**src/rtl/spi_reg_controller_pkg.sv**
```systemverilog
// Shared types and constants for the SPI register controller.
package spi_reg_controller_pkg;

  // Bits in a well-formed write frame: {wr, addr[6:0], data[7:0]}.
  localparam int FRAME_BITS = 16;
  // Position of the write/read flag within a completed frame.
  localparam int WRITE_BIT  = 15;
  // Number of registers exposed on dedicated output ports.
  localparam int PORT_REGS  = 5;
  // Bit counter value that marks "more than FRAME_BITS bits seen".
  localparam logic [4:0] BIT_CNT_SAT = 5'd17;

  typedef enum logic [1:0] {
    ST_IDLE   = 2'd0,
    ST_SHIFT  = 2'd1,
    ST_COMMIT = 2'd2,
    ST_DRAIN  = 2'd3
  } state_t;

  // Increment the bit counter, sticking at the overrun marker.
  function automatic logic [4:0] bit_cnt_inc(input logic [4:0] cnt);
    return (cnt >= BIT_CNT_SAT) ? BIT_CNT_SAT : cnt + 5'd1;
  endfunction

endpackage

```
**src/rtl/spi_reg_controller_sync_ff.sv**
```systemverilog
// Multi-flop synchroniser for one asynchronous bit, reset to a chosen idle level.
module sync_ff #(
  parameter int   SYNC_STAGES = 2,
  parameter logic RESET_VAL   = 1'b0
) (
  input  logic clk,
  input  logic rst,
  input  logic d,
  output logic q
);

  logic [SYNC_STAGES-1:0] stage_reg;

  // Shift the raw input through the flop chain; reset loads the idle level.
  always_ff @(posedge clk) begin
    if (rst) begin
      stage_reg <= {SYNC_STAGES{RESET_VAL}};
    end else begin
      stage_reg <= {stage_reg[SYNC_STAGES-2:0], d};
    end
  end

  assign q = stage_reg[SYNC_STAGES-1];

endmodule

```
**src/rtl/spi_reg_controller.sv**
```systemverilog
// SPI write-only register controller: synchronises the raw SPI pins into the
// clk domain, assembles 16-bit frames and commits valid writes to a register bank.
module spi_reg_controller
  import spi_reg_controller_pkg::*;
#(
  parameter int NUM_REGS    = 5,
  parameter int SYNC_STAGES = 2
) (
  input  logic       clk,
  input  logic       rst,
  input  logic       sclk,
  input  logic       copi,
  input  logic       ncs,
  output logic [7:0] reg_0,
  output logic [7:0] reg_1,
  output logic [7:0] reg_2,
  output logic [7:0] reg_3,
  output logic [7:0] reg_4,
  output logic       wr_strobe,
  output logic [6:0] wr_addr,
  output logic       frame_err,
  output logic [7:0] err_count,
  output logic       busy
);

  localparam logic [7:0] NUM_REGS_W = 8'(NUM_REGS);

  genvar gi;

  // ---------------------------------------------------------------------------
  // Input synchronisers (idle levels: sclk=0, copi=0, ncs=1)
  // ---------------------------------------------------------------------------
  logic sclk_s;
  logic copi_s;
  logic ncs_s;

  sync_ff #(.SYNC_STAGES(SYNC_STAGES), .RESET_VAL(1'b0)) u_sync_sclk (
    .clk (clk),
    .rst (rst),
    .d   (sclk),
    .q   (sclk_s)
  );

  sync_ff #(.SYNC_STAGES(SYNC_STAGES), .RESET_VAL(1'b0)) u_sync_copi (
    .clk (clk),
    .rst (rst),
    .d   (copi),
    .q   (copi_s)
  );

  sync_ff #(.SYNC_STAGES(SYNC_STAGES), .RESET_VAL(1'b1)) u_sync_ncs (
    .clk (clk),
    .rst (rst),
    .d   (ncs),
    .q   (ncs_s)
  );

  // ---------------------------------------------------------------------------
  // Edge detection
  // ---------------------------------------------------------------------------
  logic sclk_dly_reg;
  logic ncs_dly_reg;
  logic sclk_rise;
  logic ncs_fall;
  logic ncs_rise;

  // One-cycle-delayed copies of the synchronised clock and select.
  always_ff @(posedge clk) begin
    if (rst) begin
      sclk_dly_reg <= 1'b0;
      ncs_dly_reg  <= 1'b1;
    end else begin
      sclk_dly_reg <= sclk_s;
      ncs_dly_reg  <= ncs_s;
    end
  end

  assign sclk_rise = sclk_s & ~sclk_dly_reg;
  assign ncs_fall  = ~ncs_s & ncs_dly_reg;
  assign ncs_rise  = ncs_s & ~ncs_dly_reg;

  // ---------------------------------------------------------------------------
  // Frame FSM
  // ---------------------------------------------------------------------------
  state_t      state_reg;
  state_t      state_next;
  logic [4:0]  bit_cnt_reg;
  logic [4:0]  bit_cnt_next;
  logic [15:0] shift_reg;
  logic [15:0] shift_next;
  // After reset the synchronisers hold the idle level rather than the pin, so
  // DRAIN must not trust ncs_s until the chain has refilled from the real pin.
  logic [7:0]  settle_reg;

  // State register; reset parks in DRAIN so a frame in flight is dropped.
  always_ff @(posedge clk) begin
    if (rst) begin
      state_reg <= ST_DRAIN;
    end else begin
      state_reg <= state_next;
    end
  end

  // Frame datapath registers: bit counter, shift register, settle counter.
  always_ff @(posedge clk) begin
    if (rst) begin
      bit_cnt_reg <= 5'd0;
      shift_reg   <= 16'h0000;
      settle_reg  <= 8'(SYNC_STAGES);
    end else begin
      bit_cnt_reg <= bit_cnt_next;
      shift_reg   <= shift_next;
      if (settle_reg != 8'd0) begin
        settle_reg <= settle_reg - 8'd1;
      end
    end
  end

  // Next-state and frame assembly.
  always_comb begin
    state_next   = state_reg;
    bit_cnt_next = bit_cnt_reg;
    shift_next   = shift_reg;
    case (state_reg)
      ST_IDLE: begin
        if (ncs_fall) begin
          state_next   = ST_SHIFT;
          bit_cnt_next = 5'd0;
          shift_next   = 16'h0000;
        end
      end
      ST_SHIFT: begin
        // End of frame wins over a simultaneous clock edge.
        if (ncs_rise) begin
          state_next = ST_COMMIT;
        end else if (sclk_rise) begin
          shift_next   = {shift_reg[14:0], copi_s};
          bit_cnt_next = bit_cnt_inc(bit_cnt_reg);
        end
      end
      ST_COMMIT: begin
        // Single-cycle decision; any ncs_fall seen here is deliberately lost.
        state_next = ST_IDLE;
      end
      ST_DRAIN: begin
        if ((settle_reg == 8'd0) && ncs_s) begin
          state_next = ST_IDLE;
        end
      end
      default: begin
        state_next = ST_DRAIN;
      end
    endcase
  end

  // ---------------------------------------------------------------------------
  // Commit decode
  // ---------------------------------------------------------------------------
  logic       frame_full;
  logic [6:0] frame_addr;
  logic [7:0] frame_data;
  logic       addr_in_range;
  logic       commit_write;
  logic       commit_bad;

  assign frame_full    = (bit_cnt_reg == 5'(FRAME_BITS));
  assign frame_addr    = shift_reg[14:8];
  assign frame_data    = shift_reg[7:0];
  assign addr_in_range = ({1'b0, frame_addr} < NUM_REGS_W);
  assign commit_write  = (state_reg == ST_COMMIT) && frame_full &&
                         shift_reg[WRITE_BIT] && addr_in_range;
  // Only wrong-length frames are errors; reads and bad addresses are ignored.
  assign commit_bad    = (state_reg == ST_COMMIT) && !frame_full;

  // ---------------------------------------------------------------------------
  // Status outputs and error counter
  // ---------------------------------------------------------------------------
  logic       wr_strobe_reg;
  logic       frame_err_reg;
  logic [6:0] wr_addr_reg;
  logic [7:0] err_count_reg;

  // Registered strobes land in the same cycle as the register bank update.
  always_ff @(posedge clk) begin
    if (rst) begin
      wr_strobe_reg <= 1'b0;
      frame_err_reg <= 1'b0;
      wr_addr_reg   <= 7'd0;
      err_count_reg <= 8'd0;
    end else begin
      wr_strobe_reg <= commit_write;
      frame_err_reg <= commit_bad;
      if (commit_write) begin
        wr_addr_reg <= frame_addr;
      end
      if (commit_bad && (err_count_reg != 8'hFF)) begin
        err_count_reg <= err_count_reg + 8'd1;
      end
    end
  end

  assign wr_strobe = wr_strobe_reg;
  assign frame_err = frame_err_reg;
  assign wr_addr   = wr_addr_reg;
  assign err_count = err_count_reg;
  assign busy      = (state_reg != ST_IDLE);

  // ---------------------------------------------------------------------------
  // Register bank
  // ---------------------------------------------------------------------------
  logic [7:0] bank [NUM_REGS];

  for (gi = 0; gi < NUM_REGS; gi++) begin : gen_bank
    logic [7:0] data_reg;

    // Load this register when a valid write addresses it.
    always_ff @(posedge clk) begin
      if (rst) begin
        data_reg <= 8'h00;
      end else if (commit_write && (frame_addr == 7'(gi))) begin
        data_reg <= frame_data;
      end
    end

    assign bank[gi] = data_reg;
  end

  // Map the bank onto the fixed output ports; absent registers read as zero.
  logic [7:0] reg_view [PORT_REGS];

  for (gi = 0; gi < PORT_REGS; gi++) begin : gen_view
    if (gi < NUM_REGS) begin : g_map
      assign reg_view[gi] = bank[gi];
    end else begin : g_zero
      assign reg_view[gi] = 8'h00;
    end
  end

  assign reg_0 = reg_view[0];
  assign reg_1 = reg_view[1];
  assign reg_2 = reg_view[2];
  assign reg_3 = reg_view[3];
  assign reg_4 = reg_view[4];

endmodule

```
**config.mk**
```make
export PLATFORM = ihp-sg13g2
export DESIGN_NAME = spi_reg_controller
export DESIGN_NICKNAME = d
export VERILOG_FILES = /design/src/rtl/spi_reg_controller_pkg.sv /design/src/rtl/spi_reg_controller_sync_ff.sv /design/src/rtl/spi_reg_controller.sv
export SDC_FILE = /design/constraint.sdc
export NUM_CORES = 1
export LEC_CHECK = 0
export ABC_AREA = 1
export ABC_CLOCK_PERIOD_IN_PS = 2110
export BUFFER_PORTS_ARGS = -buffer_cell sg13g2_buf_4
export CAP_MARGIN = 40
export CORE_ASPECT_RATIO = 0.5
export CORE_UTILIZATION = 63
export CTS_BUF_LIST = sg13g2_buf_4
export CTS_CLUSTER_SIZE = 5
export DETAILED_ROUTE_END_ITERATION = 6
export PLACE_DENSITY = 0.89
export SYNTH_ARGS = -nofsm -noshare
export SYNTH_HDL_FRONTEND = slang
export SYNTH_SLANG_ARGS = --single-unit
```
**constraint.sdc**
```tcl
create_clock -name clk -period 2.11 [get_ports clk]
set_input_delay 0.1055 -clock clk [delete_from_list [all_inputs] [get_ports clk]]
set_output_delay 0.1055 -clock clk [all_outputs]
set_load 0.01 [all_outputs]
```
After elaboration in Yosys (flattened, before gate mapping)
Index checks and enable logic that the tools add are counted.
Widths: inputs -> output; s select.
Word-level totals
  input bits: 5
  word-level logic and storage cells: 76
  output and inout bits: 58
  register bits after elaboration: 96
Operators by class
  reductions and logical operators: 20
  equal/unequal tests: 14
  order comparisons: 2
  $add $sub $neg: 3
  bitwise operators: 6
  multiplexer cells: 13
Operators by type and width (count)
  $mux 16: 3
  $pmux 16 s2: 1
  $mux 5: 4
  $eq 7x2->1 const B: 2
  $logic_and 1x1->1: 11
  $ne 2x2->1 const B: 5
  $pmux 5 s2: 1
  $add 8x1->8 const B: 1
  $logic_not 8->1: 1
  $ne 8x8->1 const B: 1
  $pmux 2 s4: 1
  $reduce_bool 8->1: 1
  $sub 8x1->8 const B: 1
  $eq 7x1->1 const B: 1
  $eq 7x3->1 const B: 1
  $logic_not 7->1: 1
  $lt 7x3->1 const B: 1
  $mux 2: 3
  $add 5x1->5 const B: 1
  $eq 5x5->1 const B: 1
  $ge 5x5->1 const B: 1
  $eq 2x2->1 const B: 2
  $reduce_and 4->1: 1
  $reduce_bool 2->1: 2
  other kinds (6): 10

Depth between registers and ports, before layout
Gate-level depths: netlist (run 1).
  depth in word-level cells: 5
  gate-level depth with buffers: 11

By module
A second synthesis (run 1) with hierarchy kept.
Second synthesis, totals
  cells, all modules: 517
  area total of the unflattened synthesis: 8540.4 µm²
By module, submodules not included
  spi_reg_controller: sequential area each 4409.0 µm², cells an instance 495, area each 8104.9 µm², instances 1
  sync_ff at u_sync_copi ...: sequential area each 98.0 µm², cells an instance 7, area each 141.5 µm², instances 2
  sync_ff at u_sync_ncs: sequential area each 98.0 µm², cells an instance 8, area each 152.4 µm², instances 1

Worst setup path after synthesis (run 1)
No wires, ideal clock.
  path type: reg2reg
  start point: register state_reg[1]
  end point: register gen_bank[3].data_reg[0] (netlist: reg_3[0])
  buffers on the path: 2
  library setup time: 0.121 ns
  data required time: 1.989 ns
  setup slack: 1.057 ns
  stages on the path, launching flop included: 10
  data arrival time: 0.932 ns
  cells stage by stage: dfrbpq_1 > inv_4 > nor2_1 > nand2_1 > nor3_2 > buf_4 > nand3_1 > buf_4 > nand2b_1 > nor2b_1
Between the ends
  word-level cells in the longest chain between the ends: 5
Ends and longest elaborated chain
  from (decl): line spi_reg_controller.sv:85  | state_t state_reg;
  from (signal assigned): line spi_reg_controller.sv:100  | state_reg <= state_next;
  $eq 2x2->1: line spi_reg_controller.sv:170  | assign commit_write = (state_reg == ST_COMMIT) && frame_full &&
  $logic_and 1x1->1 (2 in series): line spi_reg_controller.sv:170
  $logic_and 1x1->1: line spi_reg_controller.sv:171  | shift_reg[WRITE_BIT] && addr_in_range;
  $logic_and 1x1->1: line spi_reg_controller.sv:220  | end else if (commit_write && (frame_addr == 7'(gi))) begin
  to (signal assigned): line spi_reg_controller.sv:221  | data_reg <= frame_data;
  to (decl): line spi_reg_controller.sv:214  | logic [7:0] data_reg;
Every way passes these cells.
A chain may end at the register's enable or synchronous reset.

Worst setup path in the final report (run 1)
  start point: register state_reg[1]
  end point: register gen_bank[4].data_reg[0] (netlist: reg_4[0])
Between the ends
  word-level cells in the longest chain between the ends: 5
Ends and longest elaborated chain (line)
  $eq 2x2->1: spi_reg_controller.sv:170
  $logic_and 1x1->1 (2 in series): spi_reg_controller.sv:170
  $logic_and 1x1->1: spi_reg_controller.sv:171
  $logic_and 1x1->1: spi_reg_controller.sv:220
  to (signal assigned): spi_reg_controller.sv:221
  to (decl): spi_reg_controller.sv:214
Every way passes these cells.

==> metrics.txt, run 1 <==
core utilization of the finished layout just under 80%; peak supply drop 5.711 mV; Gate power share 9.9%; proportion of power drawn by flip-flops and latches between 70 and 80%; cell area power density 355.3 nW/um2; Syn Std Cell Area 8348 um2; most common library cells after synthesis 96 x dfrbpq_1, 73 x nand2_1, 44 x a21oi_1, 42 x nor2_1; number of top-level design ports 63; Worst-path clk slew approximately 50 ps; antenna fix cells 0; sink count of the clock tree 96; share of layout cells above drive strength 1 13.59%; hold violation total from the final report 0; CTS root buffer buf_4; Final Critical Period 1578 ps; area share of the largest cell type after synthesis 56.34%; max reg flops 16; result of the run finished, violations left; endpoint of the most critical setup path reg_4[0]; well tap count 0; Max Cap Viol 0; count of instances resized after the clock tree is built 0; TritonCTS clock tree done; yosys warns 1; minimum setup slack after placement between 500 and 600 ps; pin count of the biggest net entering global routing 17; layout-stage area growth over the synthesis result 22.15%; Pre-Repair DR Iteration Count 4; setup skew after layout around 4.0 ps; placed wire-length estimate after detailed placement approximately 11,000 um; failing checks max-fanout violations; number of failing setup endpoints in the final timing report 0; wire length reported by the detailed router 14,350 um; CTS H-tree lvls 4; net count of the finished layout slightly above 700; internal power consumption roughly 3.0 mW; vertical die dimension 116.4 um; cells taking the most area after synthesis dfrbpq_1 56%, nand2_1 6.3%, a21oi_1 4.8%, nand4_1 4.6%, nand2b_1 4.1%; launch instance of the worst register-to-register path state_reg[1]; Critical Path End Type flip-flop; slack of the worst reg-to-reg path 530 ps; distinct cell type count after synthesis 30; CP max stage cell nand3_1; instance count after placement with tap cells included slightly below 700; WP data required 2280 ps; maximum fanout along the worst path 8; antenna violations before repair 0; worst reg2reg path endpoint reg_4[0]; net switching power of the design 0.6509 mW; element type at the critical path start flip-flop; post-synthesis average cell area between 15 and 20 um2; portion of the clock cycle consumed by the worst path in the final layout 74.80%; final cell count without fillers 699; count of hold-fix buffers inserted at cts 3; clock network fraction of design power 18.1%; crit path from state_reg[1]; violation count after the first detailed-route iteration 248; DR vias 3,828; Slew Viols, Final 0; smallest setup slack after layout around 530 ps; wire length of the first global-routing pass 23,490 um; Critical Setup Path Class flip-flop to flip-flop; type of the most critical hold path primary input to flip-flop; signal arrival time at the worst endpoint roughly 1800 ps; cell with the most instances after synthesis dfrbpq_1; primary flip-flop cell chosen by synthesis mapping dfrbpq_1; part of the Yosys area used for sequential elements 56.34%; critical-path cell list inv_4 > nor2_1 > nand2_1 > nor3_2 > buf_1 > nand3_1 > nand2b_1 > nor2b_1; upper clock frequency limit 0.6336 GHz; Die Span X 197.8 um; leakage 230.3 nW; Syn Inst Count 515; post-route ant nets 0; worst reg2reg path depth 8; layout filler cell count about 540; maximum buffer depth of the clock tree 2; Final TNS setup 0 ps; delay of the slowest cell on the worst path 290 ps; routability congestion estimate 0.4820; Max transition margin 82.81%; clock latency on the worst-skew pair 290 ps; worst slew pin tran 431.0 ps; Core Rows 21; core area 12,880 um2; aggregate global-route resource usage 8.601%; Setup Buffers After CTS 0; flip-flop and latch count after synthesis 96; vias in the first global route between 3,000 and 4,000; cell taking the most area after synthesis dfrbpq_1; switching portion of total power 17.97%; post-DR wirelength/cell between 20 and 25 um; DIE AREA 23,020 um2; average via count per standard cell around 5.5; # DRC 0; input/output buffers 62; Congestion Overflow GR 0; pins over their fanout limit 1; number of clock buffers inserted by TritonCTS 17; setup repair after global routing missed its margin no; starting density of the core 64.82%
==> placed cells by master (no fill, tap or decap), drive strengths merged <==
master       synthesis  final
a21o                 1      1
a21oi               44     44
a221oi               2      2
a22oi                1      1
and2                 1      1
and3                 4      4
buf                 32    118
dfrbpq              96     96
dlygate4sd3          0      3
inv                 42     42
nand2               75     75
nand2b              38     38
nand3               18     18
nand4               35     35
nor2                47     47
nor2b               40     40
nor3                10     10
o21ai               25     25
tiehi                1     96
xnor2                2      2
xor2                 1      1
==> metrics by stage <==
step	cell area [um2]	power, mW	hold WS (ps)
2_1_floorplan	9038	2.894	195.6
3_3_place_gp	9901	2.965	248.4
3_5_place_dp	9901	2.987	249.8
4_1_cts	10200	3.635	104.4
5_1_grt	10200	3.747	100.6
6_report	10200	3.623	119.0
==> how the worst min path moves through the flow <==
| stage | from | end | slack [ps] | cells past startpoint |
|---|---|---|---|---|
| finish | rst | settle_reg[0] | 120 | 3 |
| global route | rst | settle_reg[0] | 100 | 3 |
| CTS | rst | settle_reg[0] | 100 | 3 |
| detailed placement | u_sync_sclk.stage_reg[0] | u_sync_sclk.stage_reg[1] | 250 | 1 |
| global placement | u_sync_sclk.stage_reg[0] | u_sync_sclk.stage_reg[1] | 250 | 1 |
| floorplan | copi | u_sync_copi.stage_reg[0] | 200 | 1 |
==> final cells by class <==
type / instances / area (um2) / share of cell area (%)
tie: 96 / 696.7 / 6.833
sequential: 96 / 4703 / 46.12
multi-input combinational: 344 / 3065 / 30.05
inverter: 42 / 254.0 / 2.491
clock buffer: 17 / 246.8 / 2.420
timing repair buffer: 104 / 1232 / 12.08
==> critical path: cells and delay by family (launching register included) <==
| kind | cells | cell delay [ps] |
|---|---|---|
| buf+inv | 2 | 260 |
| flops | 1 | 240 |
| simple gates | 6 | 950 |
==> routing by layer <==
layer	track usage, %	up-vias	wire length, um
Metal1	-	2036	-
Metal2	22.55	1666	7783
Metal3	12.76	119	5962
Metal4	0.2324	7	584
Metal5	0	-	21
==> power by group through the flow <==
stage | Combinational, mW | Sequential, mW | Clock [mW]
after floorplan | 0.264 | 2.63 | 0
after global placement | 0.329 | 2.64 | 0
after detailed placement | 0.346 | 2.64 | 0
after CTS | 0.354 | 2.61 | 0.674
after global routing | 0.404 | 2.61 | 0.730
final | 0.360 | 2.61 | 0.655
==> cells by family (layout without fill, tap and decap cells) <==
group	after synthesis	count (layout)	share of synthesized area, %
flops	96	96	56.34
compound gates	73	73	8.128
buf+inv	74	163	6.868
other cells	1	96	0.08694
simple gates	268	268	28.06
xor+xnor	3	3	0.5216
No activity file was read; power rests on OpenSTA's default activity.
==> inputs of run 2 (changes only) <==
--- a/config.mk
+++ b/config.mk
@@ -5,16 +5,16 @@
 export SDC_FILE = /design/constraint.sdc
 export NUM_CORES = 1
 export LEC_CHECK = 0
-export ABC_AREA = 1
-export ABC_CLOCK_PERIOD_IN_PS = 2110
+export ABC_AREA = 0
+export ABC_CLOCK_PERIOD_IN_PS = 1470
 export BUFFER_PORTS_ARGS = -buffer_cell sg13g2_buf_4
 export CAP_MARGIN = 40
 export CORE_ASPECT_RATIO = 0.5
-export CORE_UTILIZATION = 63
+export CORE_UTILIZATION = 58
 export CTS_BUF_LIST = sg13g2_buf_4
 export CTS_CLUSTER_SIZE = 5
 export DETAILED_ROUTE_END_ITERATION = 6
-export PLACE_DENSITY = 0.89
+export PLACE_DENSITY = 0.83
 export SYNTH_ARGS = -nofsm -noshare
 export SYNTH_HDL_FRONTEND = slang
 export SYNTH_SLANG_ARGS = --single-unit
==> constraint.sdc (replaced) <==
create_clock -name clk -period 1.47 [get_ports clk]
set_input_delay 0.0735 -clock clk [delete_from_list [all_inputs] [get_ports clk]]
set_output_delay 0.0735 -clock clk [all_outputs]
set_load 0.01 [all_outputs]
==> run 2 against run 1 <==
The run still ends with max-fanout violations unresolved; clock power increased by 47%; critical path type unchanged; worst hold slack improved by 140 ps; combinational power decreased by 6.7%; register-to-register slack got worse by 400 ps; highest routed layer unchanged.
==> metrics.txt, run 2 <==
result of the run finished, violations left; failing checks max-fanout violations; portion of the clock cycle consumed by the worst path in the final layout around nine tenths; max reg flops 16; Slew Viols, Final 0; startpoint of the tightest hold check path u_sync_copi.stage_reg[0]; cell taking the most area after synthesis dfrbpq_1; Pre-Repair DR Iteration Count 4; wire length of the first global-routing pass 22,100 um; Final Critical Period 1335 ps; worst slew pin tran 322.2 ps; post-DR wirelength/cell 22.55 um; launch instance of the worst register-to-register path shift_reg[10]; starting density of the core 61.43%; number of failing setup endpoints in the final timing report 0; slack of the worst reg-to-reg path 130 ps; CTS H-tree lvls 4; highest-count cells in the layout ignoring fill and taps 96 x dfrbpq_1, 96 x tiehi, 79 x buf_4; antenna fix cells 0; maximum buffer depth of the clock tree 2; Syn Std Cell Area just over 8000 um2; DIE AREA between 20,000 and 25,000 um2; well tap count 0; final cell count without fillers between 600 and 700; primary flip-flop cell chosen by synthesis mapping dfrbpq_1; Congestion Overflow GR 0; net count of the finished layout 618; Max transition margin 87.15%; number of top-level design ports 63; upper clock frequency limit about 0.75 GHz; input/output buffers 62; type of the most critical hold path flip-flop to flip-flop; minimum setup slack after placement 88.66 ps; Core Rows 21; delay of the slowest cell on the worst path 240 ps; critical-path cell list or4_1 > nor4_2 > buf_2 > nand3b_1 > buf_1 > mux2_1; hold violation total from the final report 0; share of layout cells above drive strength 1 a little over an eighth; smallest setup slack after layout 134.5 ps; Max Cap Viol 0; leakage 261.0 nW; family of cells with the greatest summed delay on the critical path simple AND/OR/NAND/NOR gates; average via count per standard cell approximately 5.6; aggregate global-route resource usage 7.974%; number of buffer and inverter instances along the worst setup path 2; number of clock buffers inserted by TritonCTS 17; layout-stage area growth over the synthesis result 23.70%; placed wire-length estimate after detailed placement 10,530 um; Worst-path clk slew 50 ps; flip-flop and latch count after synthesis between 90 and 100; CTS root buffer buf_4; Die Span X 202.6 um; crit path from shift_reg[10]; sink count of the clock tree 96; signal arrival time at the worst endpoint 1500 ps; WP data required 1640 ps; yosys warns 1; # DRC 0; instance count on the critical path 6; vertical die dimension between 100 and 150 um; cell area power density 487.2 nW/um2; element type at the critical path start flip-flop; maximum fanout along the worst path 8; count of instances resized after the clock tree is built 0; cells taking the most area after synthesis dfrbpq_1 58%, mux2_1 9.8%, nor2b_1 7.0%, a21oi_1 3.7%, nand3_1 3.0%; violation count after the first detailed-route iteration around 260; Syn Inst Count 423; Critical Path End Type flip-flop; CP max stage cell or4_1; DR vias 3,417; Final TNS setup 0 ps; wire length reported by the detailed router 13,780 um; routability congestion estimate 0.4877; pin count of the biggest net entering global routing 17; post-synthesis average cell area about 19 um2; peak supply drop a little under 8 mV; clock latency on the worst-skew pair 290 ps; cell with the most instances after synthesis dfrbpq_1; TritonCTS clock tree done; Critical Setup Path Class flip-flop to flip-flop; antenna violations before repair 0; worst reg2reg path depth 6; setup repair after global routing missed its margin no; part of the Yosys area used for sequential elements 57.74%; post-route ant nets 0; instance count along the most critical hold path 1; most common library cells after synthesis 96 x dfrbpq_1, 63 x nor2b_1, 44 x mux2_1, 33 x a21oi_1, 27 x nand3_1; distinct cell type count after synthesis 29; instance count after placement with tap cells included 589; vias in the first global route 3,417; area share of the largest cell type after synthesis approximately 58%; pins over their fanout limit 1; core area between 10,000 and 15,000 um2; setup skew after layout 5.809 ps
==> run 2: routing by layer <==
metal,global-route usage (%),routed length [um],vias to the layer above
Metal5,0,9,-
Metal4,0.2871,581,2
Metal3,11.84,5914,97
Metal2,21.04,7271,1485
Metal1,-,-,1833
==> run 2: logic make-up after synthesis <==
kind of cell / share of synthesized area [%]
AND/OR/NAND/NOR: 21.83
flip-flops: 57.74
other: 0.08911
buffers and inverters: 4.277
AO/OA/AOI/OAI: 6.082
multiplexers: 9.802
XOR/XNOR: 0.1782
==> run 2: cell type report <==
class	instances	area [um2]
Sequential cell	96	4703
Clock buffer	17	246.8
Tie cell	96	696.7
Inverter	17	92.53
Multi-Input combinational cell	280	3086
Fill cell	559	3184
Timing Repair Buffer	105	1250
==> run 2: report_power, final <==
part / switching, mW / internal, mW / total (mW)
clock network: 0.539 / 0.422 / 0.961
logic: 0.221 / 0.115 / 0.336
registers: 0.0323 / 3.58 / 3.61
==> run 2: final timing paths <==
check | endpoint
max | reg_2[1]
min | u_sync_copi.stage_reg[1]
max reg2reg | reg_2[1]
min reg2reg | u_sync_copi.stage_reg[1]
==> run 2: repair_timing <==
action | CTS | global route
hold buffers | 4 | 0
setup buffers | 0 | 1
hold endpoints to repair | 4 | 0
endpoints found under the setup margin | 0 | 29
==> run 2: through the flow <==
step	area (um2)	util (%)	hold slack, ps	power [mW]
after global placement	9754	73.56	228.2	3.969
after detailed placement	9754	73.56	228.7	3.978
after floorplan	8834	-	163.6	3.881
after CTS	10070	75.92	264.3	4.919
after global routing	10080	75.99	264.8	5.065
final	10080	75.99	262.2	4.909
==> inputs of run 3 (changes only) <==
--- a/config.mk
+++ b/config.mk
@@ -10,11 +10,10 @@
 export BUFFER_PORTS_ARGS = -buffer_cell sg13g2_buf_4
 export CAP_MARGIN = 40
 export CORE_ASPECT_RATIO = 0.5
-export CORE_UTILIZATION = 58
-export CTS_BUF_LIST = sg13g2_buf_4
+export CORE_UTILIZATION = 57
 export CTS_CLUSTER_SIZE = 5
 export DETAILED_ROUTE_END_ITERATION = 6
-export PLACE_DENSITY = 0.83
+export PLACE_DENSITY = 0.81
 export SYNTH_ARGS = -nofsm -noshare
 export SYNTH_HDL_FRONTEND = slang
 export SYNTH_SLANG_ARGS = --single-unit
==> run 3 against run 2 <==
The flow still finishes with violations (max-fanout violations); sequential power is essentially flat; utilization grew 3.0 points; worst setup slack got worse by 16 ps; via count fell by 1.1%; critical path type unchanged; largest cell class unchanged; largest power group unchanged.
==> metrics.txt, run 3 (synthesized netlist as in run 2, its figures left out) <==
vias in the first global route 3,440; number of failing setup endpoints in the final timing report 0; Hold Crit Endpoint shift_reg[4]; clock latency on the worst-skew pair 300 ps; setup skew after layout roughly 18 ps; Die Span X between 200 and 250 um; Setup Buffers After CTS 0; violation count after the first detailed-route iteration approximately 220; cell area power density roughly 600 nW/um2; worst-case hold slack 64.63 ps; Storage cell area approximately 4700 um2; element type at the critical path start flip-flop; average via count per standard cell roughly 5.5; leakage 252.8 nW; post-DR wirelength/cell 23.16 um; slack of the worst reg-to-reg path approximately 120 ps; setup repair after global routing missed its margin no; sink count of the clock tree 96; hold violation total from the final report 0; type of the most critical hold path primary input to flip-flop; well tap count 0; TritonCTS clock tree done; number of clock buffers inserted by TritonCTS 17; highest-count cells in the layout ignoring fill and taps 96 x dfrbpq_1, 96 x tiehi, 63 x nor2b_1; core area 13,370 um2; pin count of the biggest net entering global routing 17; failing checks max-fanout violations; WP data required between 1500 and 2000 ps; routability congestion estimate around 0.46; Final TNS setup 0 ps; critical-path cell list or4_1 > nor4_2 > nand3b_1 > buf_1 > mux2_1; Core Rows 21; net count of the finished layout about 600; result of the run finished, violations left; aggregate global-route resource usage under 10%; launch instance of the worst register-to-register path bit_cnt_reg[1]; upper clock frequency limit 0.7398 GHz; Critical Setup Path Class flip-flop to flip-flop; worst reg2reg path depth 5; placed wire-length estimate after detailed placement 10,310 um; portion of the clock cycle consumed by the worst path in the final layout 91.95%; # DRC 0; layout filler cell count 531; Congestion Overflow GR 0; wire length of the first global-routing pass between 20,000 and 25,000 um; Critical Path End Type flip-flop; startpoint of the tightest hold check path rst; DR vias 3,379; maximum buffer depth of the clock tree 2; wire length reported by the detailed router 14,150 um; total non-filler cell area in the finished layout 10,570 um2; worst reg2reg path endpoint reg_1[1]; Max Cap Viol 0; post-route ant nets 0; input/output buffers 62; core utilization of the finished layout 79.01%; max reg flops 16; area used by multi-input combinational logic roughly 3100 um2; CTS H-tree lvls 4; instance count along the most critical hold path 3; CTS root buffer buf_8; DIE AREA 24,390 um2; worst slew pin tran 369.3 ps; CP max stage cell or4_1; Max transition margin 85.27%; antenna violations before repair 0; total cell area at the placement stage 9769 um2; maximum fanout along the worst path 8; pins over their fanout limit 1; vertical die dimension about 120 um; signal arrival time at the worst endpoint 1530 ps; Worst-path clk slew 30 ps; number of top-level design ports 63; Final Critical Period 1352 ps; layout-stage area growth over the synthesis result 29.74%; Pre-Repair DR Iteration Count 4; share of layout cells above drive strength 1 13.09%; starting density of the core 60.90%; Slew Viols, Final 0; antenna fix cells 0; delay of the slowest cell on the worst path 270 ps; peak supply drop 6.589 mV
-- run 3: final cells by class --
cell class / count / area share (%)
clock buffer: 17 / 7.091
inverter: 17 / 0.8757
multi-input combinational: 280 / 29.21
sequential: 96 / 44.51
tie: 96 / 6.593
timing repair buffer: 105 / 11.73
-- run 3: repair_timing --
action | in CTS | in global routing
endpoints found under the setup margin | 0 | 0
hold endpoints to repair | 3 | 0
hold buffers | 3 | 0
gates resized for setup | 0 | 0
-- run 3: worst max path at each step --
stage,from,end,depth (start not counted)
2_1_floorplan,bit_cnt_reg[0],reg_0[4],5
3_3_place_gp,bit_cnt_reg[0],reg_1[0],5
3_5_place_dp,bit_cnt_reg[1],reg_1[1],5
4_1_cts,bit_cnt_reg[1],reg_1[6],5
5_1_grt,bit_cnt_reg[1],reg_1[6],5
6_report,bit_cnt_reg[1],reg_1[1],5
-- run 3: power breakdown --
part           internal, mW  switching (mW)
logic                 0.114           0.214
clock network          1.63           0.740
registers              3.60          0.0379
-- run 3: per-layer routing --
layer	wire length, um	GRT usage (%)	up-vias
Metal2	7897	21.40	1468
Metal3	5928	12.09	77
Metal1	-	-	1834
Metal4	322	0.01894	0
Metal5	0	0	-
-- run 3: metrics by stage --
stage               power, mW  instances  worst slack [ps]
floorplan               3.881        518             348.9
global placement        3.969        591             158.8
detailed placement      3.978        591             131.2
CTS                     6.354        611             134.3
global route            6.496        611             3.082
finish                  6.330        611             118.3
-- run 3: critical path, delay by kind of cell, from the launching register on --
| kind | cells | cell delay, ps |
|---|---|---|
| buffers and inverters | 1 | 200 |
| DFF | 1 | 210 |
| muxes | 1 | 190 |
| and+or+nand+nor | 3 | 640 |
